--- src/rtl/pwm_deadtime_io_if.sv ---
// MMIO slot bus between the host register block and the PWM dead-time output stage.
// Latency: read_data is combinational from addr; writes are captured on the next clk edge.
// Backpressure: none; the slot always accepts cs&write and always answers a read.
// Signals: addr (word address), cs (slot select), read/write strobes, write_data, read_data.
interface pwm_deadtime_io_if;
  logic [4:0]  addr;
  logic        cs;
  logic        read;
  logic        write;
  logic [31:0] write_data;
  logic [31:0] read_data;

  modport master (
    output addr, cs, read, write, write_data,
    input  read_data
  );

  modport slave (
    input  addr, cs, read, write, write_data,
    output read_data
  );
endinterface

--- src/rtl/pwm_deadtime_io.sv ---
// Complementary gate drive with programmable dead time and latched fault shutdown for 4 PWM channels.
// Latency: active side drops on the edge that samples a pwm edge; opposite side rises DT edges later.
// Backpressure: none; MMIO writes always accepted, reads combinational and side-effect free.
// Ports: clk, rst_n (async active-low); bus (MMIO slot, slave side);
//   i_pwm_in[3:0] raw PWM; i_fault_n async active-low fault; o_gate_hi/o_gate_lo[3:0] gate drives.
module pwm_deadtime_io #(
  parameter int DT_W = 16
) (
  input  logic              clk,
  input  logic              rst_n,
  pwm_deadtime_io_if.slave  bus,
  input  logic [3:0]        i_pwm_in,
  input  logic              i_fault_n,
  output logic [3:0]        o_gate_hi,
  output logic [3:0]        o_gate_lo
);

  typedef enum logic [2:0] {
    ST_OFF  = 3'd0,
    ST_DT_H = 3'd1,
    ST_HI   = 3'd2,
    ST_DT_L = 3'd3,
    ST_LO   = 3'd4
  } state_t;

  // Register file
  logic [3:0]      r_ctrl;
  logic [DT_W-1:0] r_dt;
  logic            r_fault_latched;
  logic            r_sync1;
  logic            r_sync2;

  // Per-channel FSM state
  state_t          r_state   [4];
  state_t          w_state_nxt [4];
  logic [DT_W-1:0] r_cnt     [4];
  logic [DT_W-1:0] w_cnt_nxt [4];
  logic [3:0]      r_hi;
  logic [3:0]      r_lo;
  logic [3:0]      w_hi_nxt;
  logic [3:0]      w_lo_nxt;

  logic            w_wr;
  logic            w_fault_sync;
  logic            w_fault_clr;
  logic            w_kill;
  logic            w_any_active;
  logic            w_unused;

  assign w_wr         = bus.cs & bus.write;
  assign w_fault_sync = ~r_sync2;
  assign w_fault_clr  = w_wr && (bus.addr == 5'd3) && bus.write_data[0];
  // A synchronized fault shuts the channels down one edge ahead of the latch, so a
  // short fault and a CTRL write landing together can never let a channel start.
  assign w_kill       = r_fault_latched | w_fault_sync;
  assign w_any_active = |(r_hi | r_lo);
  assign w_unused     = ^{bus.read, bus.write_data[31:DT_W]};

  assign o_gate_hi = r_hi;
  assign o_gate_lo = r_lo;

  // Registers, synchronizer and fault latch
  always_ff @(posedge clk or negedge rst_n) begin
    if (!rst_n) begin
      r_ctrl          <= 4'h0;
      r_dt            <= '0;
      r_fault_latched <= 1'b0;
      r_sync1         <= 1'b1;
      r_sync2         <= 1'b1;
    end else begin
      r_sync1 <= i_fault_n;
      r_sync2 <= r_sync1;
      if (w_wr && (bus.addr == 5'd0)) r_ctrl <= bus.write_data[3:0];
      if (w_wr && (bus.addr == 5'd1)) r_dt   <= bus.write_data[DT_W-1:0];
      // An active fault always wins over a coincident clear.
      if (w_fault_sync)     r_fault_latched <= 1'b1;
      else if (w_fault_clr) r_fault_latched <= 1'b0;
    end
  end

  // Read mux
  always_comb begin
    bus.read_data = 32'h0;
    case (bus.addr)
      5'd0:    bus.read_data = {28'h0, r_ctrl};
      5'd1:    bus.read_data = 32'(r_dt);
      5'd2:    bus.read_data = {29'h0, w_fault_sync, r_fault_latched, w_any_active};
      default: bus.read_data = 32'h0;
    endcase
  end

  // Channel FSM state registers
  always_ff @(posedge clk or negedge rst_n) begin
    if (!rst_n) begin
      for (int n = 0; n < 4; n++) begin
        r_state[n] <= ST_OFF;
        r_cnt[n]   <= '0;
      end
      r_hi <= 4'h0;
      r_lo <= 4'h0;
    end else begin
      for (int n = 0; n < 4; n++) begin
        r_state[n] <= w_state_nxt[n];
        r_cnt[n]   <= w_cnt_nxt[n];
      end
      r_hi <= w_hi_nxt;
      r_lo <= w_lo_nxt;
    end
  end

  // Channel FSM next-state. Leaving HI/LO loads DT-1 because the edge that drops the
  // active side already counts as the first dead-time cycle; a restart or entry from
  // OFF loads the full DT.
  always_comb begin
    for (int n = 0; n < 4; n++) begin
      w_state_nxt[n] = r_state[n];
      w_cnt_nxt[n]   = r_cnt[n];
      w_hi_nxt[n]    = 1'b0;
      w_lo_nxt[n]    = 1'b0;
      if (!r_ctrl[n] || w_kill) begin
        w_state_nxt[n] = ST_OFF;
        w_cnt_nxt[n]   = '0;
      end else begin
        case (r_state[n])
          ST_OFF: begin
            w_cnt_nxt[n]   = r_dt;
            w_state_nxt[n] = i_pwm_in[n] ? ST_DT_H : ST_DT_L;
          end
          ST_DT_H: begin
            if (!i_pwm_in[n]) begin
              w_state_nxt[n] = ST_DT_L;
              w_cnt_nxt[n]   = r_dt;
            end else if (r_cnt[n] == '0) begin
              w_state_nxt[n] = ST_HI;
              w_hi_nxt[n]    = 1'b1;
            end else begin
              w_cnt_nxt[n]   = r_cnt[n] - DT_W'(1);
            end
          end
          ST_HI: begin
            w_hi_nxt[n] = 1'b1;
            if (!i_pwm_in[n]) begin
              w_hi_nxt[n] = 1'b0;
              if (r_dt == '0) begin
                w_state_nxt[n] = ST_LO;
                w_lo_nxt[n]    = 1'b1;
              end else begin
                w_state_nxt[n] = ST_DT_L;
                w_cnt_nxt[n]   = r_dt - DT_W'(1);
              end
            end
          end
          ST_DT_L: begin
            if (i_pwm_in[n]) begin
              w_state_nxt[n] = ST_DT_H;
              w_cnt_nxt[n]   = r_dt;
            end else if (r_cnt[n] == '0) begin
              w_state_nxt[n] = ST_LO;
              w_lo_nxt[n]    = 1'b1;
            end else begin
              w_cnt_nxt[n]   = r_cnt[n] - DT_W'(1);
            end
          end
          ST_LO: begin
            w_lo_nxt[n] = 1'b1;
            if (i_pwm_in[n]) begin
              w_lo_nxt[n] = 1'b0;
              if (r_dt == '0) begin
                w_state_nxt[n] = ST_HI;
                w_hi_nxt[n]    = 1'b1;
              end else begin
                w_state_nxt[n] = ST_DT_H;
                w_cnt_nxt[n]   = r_dt - DT_W'(1);
              end
            end
          end
          default: begin
            w_state_nxt[n] = ST_OFF;
            w_cnt_nxt[n]   = '0;
          end
        endcase
      end
    end
  end

endmodule
--- src/flat_wrapper.sv ---
// flat-port wrapper written by rule: the top's interface ports become plain ports
module pwm_deadtime_io_flat 
#(
  parameter int DT_W = 16
)
  (clk, rst_n, i_pwm_in, i_fault_n, o_gate_hi, o_gate_lo, bus_addr, bus_cs, bus_read, bus_write, bus_write_data, bus_read_data);
  pwm_deadtime_io_if bus_i ();
  input  logic clk;
  input  logic rst_n;
  input  logic [3:0] i_pwm_in;
  input  logic i_fault_n;
  output logic [3:0] o_gate_hi;
  output logic [3:0] o_gate_lo;
  input wire logic [$bits(bus_i.addr)-1:0] bus_addr;
  input wire logic [$bits(bus_i.cs)-1:0] bus_cs;
  input wire logic [$bits(bus_i.read)-1:0] bus_read;
  input wire logic [$bits(bus_i.write)-1:0] bus_write;
  input wire logic [$bits(bus_i.write_data)-1:0] bus_write_data;
  output wire logic [$bits(bus_i.read_data)-1:0] bus_read_data;
  assign bus_i.addr = bus_addr;
  assign bus_i.cs = bus_cs;
  assign bus_i.read = bus_read;
  assign bus_i.write = bus_write;
  assign bus_i.write_data = bus_write_data;
  assign bus_read_data = bus_i.read_data;
  pwm_deadtime_io #(.DT_W(DT_W)) u_core (.clk(clk), .rst_n(rst_n), .bus(bus_i), .i_pwm_in(i_pwm_in), .i_fault_n(i_fault_n), .o_gate_hi(o_gate_hi), .o_gate_lo(o_gate_lo));
endmodule
--- config.mk ---
export PLATFORM = asap7
export DESIGN_NAME = pwm_deadtime_io_flat
export DESIGN_NICKNAME = d
export VERILOG_FILES = /design/src/rtl/pwm_deadtime_io_if.sv /design/src/rtl/pwm_deadtime_io.sv /design/src/flat_wrapper.sv
export SDC_FILE = /design/constraint.sdc
export NUM_CORES = 1
export LEC_CHECK = 0
export ABC_AREA = 1
export BUFFER_PORTS_ARGS = -buffer_cell BUFx4_ASAP7_75t_R
export CAP_MARGIN = 25
export CELL_PAD_IN_SITES_DETAIL_PLACEMENT = 0
export CELL_PAD_IN_SITES_GLOBAL_PLACEMENT = 1
export CORE_MARGIN = 0.75
export CORE_UTILIZATION = 49
export CORNER = BC
export CTS_CLUSTER_SIZE = 30
export DETAILED_ROUTE_END_ITERATION = 8
export PLACE_DENSITY_LB_ADDON = 0.1
export SLEW_MARGIN = 10
export SYNTH_ARGS = -nofsm -noshare
export SYNTH_HDL_FRONTEND = slang
export SYNTH_SLANG_ARGS = --single-unit
export TNS_END_PERCENT = 30
--- constraint.sdc ---
# times in ps, capacitances in fF
create_clock -name clk -period 380 [get_ports clk]
set_clock_uncertainty 20 [all_clocks]
set_input_delay 76 -clock clk [delete_from_list [all_inputs] [get_ports clk]]
set_output_delay 76 -clock clk [all_outputs]
set_load 2 [all_outputs]
; Yosys cells after proc, flatten, opt, wreduce, memory -nomap -nowiden
; Index checks and enable logic that the tools add are counted.
[totals]
regBits = 107
latchBits = 0
ram_bits = 0
romBits = 0
mem_count = 0
[classes]
n_addsub = 5
multipliers = 0
div_mod_pow = 0
n_lt_le_gt_ge = 0
eq_ne = 36
n_shift = 0
mux = 118
bitwise = 4
n_reduce_logical = 31
[op_table]
columns = op, n
row1 = $mux W16, 28
row2 = $pmux W16 S5, 4
row3 = $mux W3, 29
row4 = $logic_not A16 Y1, 5
row5 = $sub A16 B1 Y16 const B, 5
row6 = $pmux W3 S5, 4
row7 = $pmux W16 S3, 1
row8 = $mux W1, 39
row9 = $ne A4 B2 Y1 const B, 8
row10 = $eq A3 B2 Y1 const B, 8
row11 = $ne A3 B2 Y1 const B, 8
row12 = $pmux W1 S3, 8
row13 = $reduce_and A4 Y1, 4
row14 = $eq A3 B1 Y1 const B, 4
row15 = $eq A3 B3 Y1 const B, 4
row16 = $logic_not A3 Y1, 4
row17 = $eq A5 B2 Y1 const B, 2
row18 = $mux W2, 5
row19 = $reduce_and A2 Y1, 4
row20 = $eq A5 B1 Y1 const B, 1
row21 = $logic_not A5 Y1, 1
row22 = $logic_and A1 B1 Y1, 4
row23 = $logic_not A1 Y1, 4
row24 = $logic_or A1 B1 Y1, 4
row25 = other kinds (6), 6

; Longest topological paths before layout
; Gate-level depths: netlist of the first run.
[depth]
depth_word = 5
depth_mapped = 12
ltp_nobuf = 11

; Worst setup path before layout of the first run
; Ideal clock, no wire load.
[synth_timing]
path_type = register to register
startpoint = register u_core.r_dt[0]
endpoint = register u_core.r_cnt[21] (netlist bit)
arrival_time_ps = 240.6
required_ps = 344.9
setup_slack_ps = 104.3
path_stages_with_launch = 12
cell_sequence = DFFASRHQNx1 > NAND2x2 > NOR2x2 > NAND2x2 > NOR3x2 > NAND3x2 > OAI21x1 > BUFx6f > OR2x2 > BUFx6f > BUFx12f > OAI21x1
[synth_between]
elab_chain_cells = 5
[synth_rtl]
columns = element, line_no
row1 = start: declaration, pwm_deadtime_io.sv:28  ; logic [DT_W-1:0] r_dt;
row2 = start signal: assignment, pwm_deadtime_io.sv:74  ; if (w_wr && (bus.addr == 5'd1)) r_dt <= bus.write_data[DT_W-1:0];
row3 = $sub A16 B1 Y16 / $logic_not A16 Y1 (equally long branches), --
row4 = $mux W16 (*), "pwm_deadtime_io.sv:144, pwm_deadtime_io.sv:168"
row5 = $mux W16 (on tied branches), "pwm_deadtime_io.sv:166, pwm_deadtime_io.sv:142"
row6 = $pmux W16 S5 (*), pwm_deadtime_io.sv:124  ; case (r_state[n])
row7 = $mux W16 (*), pwm_deadtime_io.sv:120  ; if (!r_ctrl[n] || w_kill) begin
row8 = end signal: indexed assignment, pwm_deadtime_io.sv:104  ; r_cnt[n] <= w_cnt_nxt[n];
row9 = end: declaration, pwm_deadtime_io.sv:36  ; logic [DT_W-1:0] r_cnt [4];
; Every way passes the cells marked *; elsewhere a longest branch is shown, timed or not. The select of a mux whose other input is x is not followed.
; A chain may end at the register's enable or synchronous reset.

; Worst setup path after layout of the first run
[layout_timing]
startpoint = input port bus_addr[2]
endpoint = output port bus_read_data[12]
[layout_between]
elab_chain_cells = 2
[layout_rtl]
columns = element, line_no
row1 = start: declaration, flat_wrapper.sv:14  ; input wire logic [$bits(bus_i.addr)-1:0] bus_addr;
row2 = $eq A5 B2 Y1 (tied with other cells), pwm_deadtime_io.sv:84  ; case (bus.addr)
row3 = $pmux W16 S3 (*), pwm_deadtime_io.sv:84
row4 = end: declaration, flat_wrapper.sv:19  ; output wire logic [$bits(bus_i.read_data)-1:0] bus_read_data;
; Every way passes the cells marked *; elsewhere a longest branch is shown, timed or not.

==> impl_metrics.tcl, run 1 <==
set metrics [dict create \
    clock_path_buffers 2 \
    worst-setup-path-type "in -> out" \
    grt_max_degree 75 \
    synthAdderAreaFrac 0 \
    hold-path-endpoint "u_core.r_sync2" \
    synthDistinctLibCells 39 \
    dp_hpwl_um 2421 \
    synth_top_area_frac 0.2943 \
    drt-wirelength-per-cell_um 2.346 \
    final_area_um2 150.9 \
    dp.cells 1372 \
    rrSetupSlack_ps 60 \
    yosys.area.top_type "DFFASRHQNx1" \
    dieArea_um2 333.8 \
    crit_cells 7 \
    yosys.area_share.xor_xnor 0.04422 \
    critPathMaxStageDelay_ps 45 \
    num_vias 10140 \
    synth.area.top_cells "DFFASRHQNx1 (29%), OAI21x1 (10%), NAND2x1 (8.9%), NOR2x1 (7.4%), NAND3x1 (5.6%)" \
    clk_latency_ps 54 \
    outcome "complete, no violations" \
    path_cells "BUFx4, INVx1, AND3x1, AND3x1, BUFx6f, AND2x2, BUFx4" \
    place_area_um2 148.9 \
    layout_commonest_cell "INVx1" \
    cts_tree "done" \
    powerDensity_nw_per_um2 5946 \
    htree_levels 3 \
    synth_area_um2 137.8 \
    nets 1309 \
    slowest_stage "AND3x1" \
    layout_common_cells "INVx1 (152), NAND2x1 (140), OAI21x1 (119)" \
    fp.dieW_um 18.27 \
    cp_max_fo 23 \
    synth_comb_area_leader "simple AND/OR/NAND/NOR gates" \
    synth_compound_area_frac 0.2592 \
    critPathArrivalTime_ps 232 \
    ir_drop_mv 2.451 \
    end_kind "output pin" \
    setup_tns_ps 0 \
    worst_setup_path_start_kind "input port" \
    clkSinkCount 107 \
    fin_crit_sh 0.8631 \
    timing.fmax_ghz 3.049 \
    cts_setup_buffers 0 \
    crit_required_ps 284 \
    period_needed_ps 328.0 \
    drt-initial-drc-count 146 \
    hp-start "u_core.r_sync1" \
    viasPerCell 7.303 \
    synthCells 1114 \
    start_util 0.4999 \
    ys_async_sr_fraction 1.000 \
    r2r-end "u_core.r_cnt[43]" \
    critPathBufInv 4 \
    r2r-start "u_core.r_dt[0]" \
    instances_no_fill 1389 \
    drtPass1Iterations 3 \
    overflow 0 \
    synthFlopType "DFFASRHQNx1" \
    drv_cap 0 \
    ys_seq_elements 107 \
    maxSlewHeadroom 0.4644 \
    die_h_um 18.27 \
    worstHoldPathCells 1 \
    place.gp.congestion 0.5882 \
    crit_family "simple AND/OR/NAND/NOR gates" \
    core-area_um2 275.7 \
    portBuffers 53 \
    num_antenna_cells 0 \
    setup-violations-final 0 \
    cts_made_buffers 9 \
    hold_path.class "reg -> reg" \
    p_leak_uw 0.08469 \
    finalHoldViolCount 0 \
    final_antenna_net_count 0 \
    synth_warnings 1 \
    route.detailed.drc 0 \
    slew_viol_final 0 \
    hold-worst-slack_ps 11.17 \
    cts_resized 0 \
    avgSynthCellArea_um2 0.1237 \
    path_clk_slew_ps 24 \
    wl_um 3258 \
    worst_pin_slew_ps 171.4 \
    synthSimpleGateAreaFrac 0.3193 \
    track_usage 0.1197 \
    r2r_cells 8 \
    grt_pass1_vias 9024 \
    ios 87 \
    rsz0062_at_grt "no" \
    drive_above_1_share 0.1721 \
    power_uw 897.5 \
    grt_pass1_wl_um 4982 \
    ys_seq_area_frac 0.2943 \
    fp-row-count 61 \
    syn_to_final_growth_pct 9.521 \
    cts_root_buffer "BUFx4" \
]
-- routing by layer --
metal  wire length (µm)  global-route usage  vias up
M5                   35             0.01614        0
M3                 1623              0.2450      507
M6                    0                   0        0
M2                 1334              0.2938     5766
M7                    0                   0        -
M1                    -                   -     3833
M4                  264             0.02798       38
-- state kept, by name, indices dropped and copies added (netlist names) --
register	flops
u_core.r_cnt	64
u_core.r_dt	16
u_core.r_state	12
u_core.o_gate_hi	4
u_core.o_gate_lo	4
u_core.r_ctrl	4
u_core.r_fault_latched	1
u_core.r_sync1	1
u_core.r_sync2	1
-- power breakdown --
group / internal, µW / total (µW) / switching (µW)
sequential: 262 / 281 / 19.6
combinational: 124 / 348 / 224
clock: 112 / 268 / 156
-- synthesized netlist by cell type, types with 5 or more instances --
library cell and n:
AND2x2 48, AND3x1 49, AND4x1 7, AO21x1 72
AO22x1 21, AOI21x1 42, AOI221x1 5, AOI22x1 21
BUFx2 40, BUFx3 6, DFFASRHQNx1 107, INVx1 152
NAND2x1 140, NAND3x1 48, NOR2x1 116, NOR3x1 10
OA211x2 7, OA21x2 25, OAI21x1 119, OR2x2 6
OR4x1 7, XOR2x2 34
-- worst max path at each step --
stage	start	endpoint	slack (ps)
global route	u_core.r_dt[0]	u_core.r_cnt[46]	49
detailed placement	bus_addr[2]	bus_read_data[4]	55
global placement	bus_addr[3]	bus_read_data[4]	55
finish	bus_addr[2]	bus_read_data[12]	52
floorplan	u_core.r_dt[0]	u_core.r_cnt[21]	104
CTS	bus_addr[2]	bus_read_data[4]	54
-- repair_timing --
action	4_1_cts	5_1_grt
hold endpoints to repair	0	1
endpoints found under the setup margin	0	0
hold buffers	0	1
-- logic make-up (layout without fill, tap and decap cells) --
kind of cell              Yosys count  after routing
xor gates and xnor gates           38             38
other                               2            123
and+or+nand+nor                   444            444
DFF                               107            107
buffers and inverters             208            240
AOI/OAI and AO/OA                 315            315
-- per-stage QoR --
step / utilization / worst slack [ps]
after global routing: 0.5475 / 49.01
final: 0.5475 / 52.02
after floorplan: - / 104.3
after global placement: 0.5402 / 55.25
after detailed placement: 0.5402 / 54.54
after CTS: 0.5472 / 54.24
-- final cells by class --
class | count | area [µm²]
timing repair buffer | 70 | 6.940
tap | 122 | 3.558
multi-input combinational | 797 | 85.82
inverter | 154 | 6.765
clock buffer | 12 | 1.560
clock inverter | 4 | 0.3645
sequential | 107 | 40.56
tie | 123 | 5.380
fill | 1575 | 124.8
Power figures use the tool's default switching activity.
==> inputs of run 2 (changes only) <==
--- a/config.mk
+++ b/config.mk
@@ -12,3 +12,3 @@
 export CELL_PAD_IN_SITES_GLOBAL_PLACEMENT = 1
-export CORE_MARGIN = 0.75
+export CORE_MARGIN = 1.2
 export CORE_UTILIZATION = 49
==> constraint.sdc (replaced) <==
# times in ps, capacitances in fF
create_clock -name clk -period 380 [get_ports clk]
set_clock_uncertainty 20 [all_clocks]
set_input_delay 57 -clock clk [delete_from_list [all_inputs] [get_ports clk]]
set_output_delay 57 -clock clk [all_outputs]
set_load 2 [all_outputs]
==> run 2 against run 1 <==
Against the previous run:
- the flow now finishes with violations (hold timing)
- sequential power barely moved
- largest power group unchanged
- largest cell class unchanged
- utilization rose by 0.26 points
- combinational power barely moved
- highest routed layer unchanged
- die area rose by 10%
==> impl_metrics.tcl, run 2 (same netlist as run 1, synthesis figures left out) <==
set metrics [dict create \
    outcome "finished with violations" \
    violations "hold timing" \
    p_int_uw 501.8 \
    ios 87 \
    period_needed_ps 303.3 \
    hold-worst-slack_ps -0.3510 \
    overflow 0 \
    grt_pass1_vias 9077 \
    slew_viol_final 0 \
    grt_max_degree 64 \
    wl_um 3269 \
    p_clk_frac 0.298 \
    clock_path_buffers 2 \
    worst_pin_slew_ps 152.8 \
    switching_power_uw 397.6 \
    track_usage 0.1083 \
    layout_common_cells "INVx1 (152), NAND2x1 (140), OAI21x1 (119)" \
    end_kind "flip-flop" \
    cts_tree "done" \
    htree_levels 3 \
    nets 1312 \
    timing.fmax_ghz 3.297 \
    clkSinkCount 107 \
    viasPerCell 7.256 \
    drv_cap 0 \
    drt-wirelength-per-cell_um 2.348 \
    swShare 0.4420 \
    setup-violations-final 0 \
    ir_drop_mv 2.902 \
    worst-setup-path-type "reg -> reg" \
    dieArea_um2 367.5 \
    regMostFlops "u_core.r_cnt" \
    cts_resized 0 \
    drt-initial-drc-count 191 \
    path_clk_slew_ps 26 \
    syn_to_final_growth_pct 9.690 \
    seq_power_share 0.313 \
    setup_tns_ps 0 \
    layout_commonest_cell "INVx1" \
    reg_top3 "u_core.r_cnt (64), u_core.r_dt (16), u_core.r_state (12)" \
    grt_pass1_wl_um 4990 \
    cts_made_buffers 9 \
    fin_crit_sh 0.7981 \
    num_vias 10100 \
    p_leak_uw 0.08478 \
    die_h_um 19.17 \
    drtPass1Iterations 4 \
    fp.dieW_um 19.17 \
    critPathArrivalTime_ps 323 \
    cp_max_fo 13 \
    final_util 0.5501 \
    route.detailed.drc 0 \
    slowest_stage "DFFASRHQNx1" \
    dp_hpwl_um 2450 \
    fp-row-count 61 \
    hold_path.class "in -> async" \
    final_antenna_net_count 0 \
    critPathMostFrequentCell "NAND2x2" \
    rsz0062_at_grt "no" \
    drive_above_1_share 0.1740 \
    num_antenna_cells 0 \
    finalHoldViolCount 2 \
    combPwrFrac 0.388 \
    worst_setup_path_start_kind "flip-flop" \
    start_util 0.5015 \
    maxSlewHeadroom 0.5225 \
    crit_required_ps 399 \
    powerDensity_nw_per_um2 5950 \
    postCtsHoldBufs 3 \
    path_cells "NAND2x2, NOR2x2, NAND2x2, NOR3x2, NAND3x2, OA21x2, NAND2x1, OAI21x1" \
    portBuffers 53 \
    cts_setup_buffers 0 \
    largest_register_ffs 64 \
    clk_latency_ps 53 \
    core-area_um2 274.8 \
    cts_root_buffer "BUFx4" \
    critPathMaxStageDelay_ps 62 \
    place.gp.congestion 0.5843 \
]
-- run 2: metrics by stage --
| stage | cell area, µm² | setup WS (ps) | power [µW] | instances |
|---|---|---|---|---|
| 4_1_cts | 151.1 | 80.43 | 899.5 | 1391 |
| 6_report | 151.2 | 76.71 | 899.5 | 1392 |
| 5_1_grt | 151.2 | 68.36 | 927.0 | 1392 |
| 2_1_floorplan | 143.1 | 104.3 | 561.2 | 1235 |
| 3_5_place_dp | 148.9 | 82.08 | 635.2 | 1372 |
| 3_3_place_gp | 148.9 | 85.57 | 634.9 | 1372 |
-- run 2: routing by layer --
layer | global-route usage | routed length, µm
M4 | 0.02405 | 321
M5 | 0.01838 | 55
M2 | 0.2715 | 1304
M3 | 0.2152 | 1588
M7 | 0 | 0
M6 | 0 | 0
-- run 2: worst paths after layout --
kind	slack [ps]	cells past startpoint	to	startpoint
min in group clk	1	2	u_core.r_ctrl[2]	bus_write_data[2]
worst min-delay path	-0.4	1	u_core.r_cnt[40]	rst_n
worst max register to register	77	8	u_core.r_cnt[39]	u_core.r_dt[0]
max in group asynchronous	249	2	u_core.r_dt[6]	rst_n
worst max-delay path	77	8	u_core.r_cnt[39]	u_core.r_dt[0]
worst min register to register	12	1	u_core.r_sync2	u_core.r_sync1
-- run 2: worst max-delay path, delay by kind of cell, from the launching register on --
family	cells	cell delay (ps)
AND/OR/NAND/NOR	6	151
AO/OA/AOI/OAI	2	47
flip-flops	1	62
-- run 2: area by class of cell --
| cell class | count | area [µm²] |
|---|---|---|
| sequential | 107 | 40.56 |
| clock buffer | 13 | 1.633 |
| clock inverter | 3 | 0.3062 |
| multi-input combinational | 797 | 85.82 |
| tie | 123 | 5.380 |
| inverter | 154 | 6.765 |
| timing repair buffer | 73 | 7.159 |
| fill | 1583 | 123.6 |
| tap | 122 | 3.558 |
-- run 2: power groups by stage --
stage / Clock (µW) / Combinational [µW] / Sequential, µW
floorplan: 0 / 280 / 281
CTS: 272 / 347 / 281
global placement: 0 / 345 / 290
detailed placement: 0 / 346 / 290
finish: 268 / 349 / 282
global route: 283 / 362 / 282
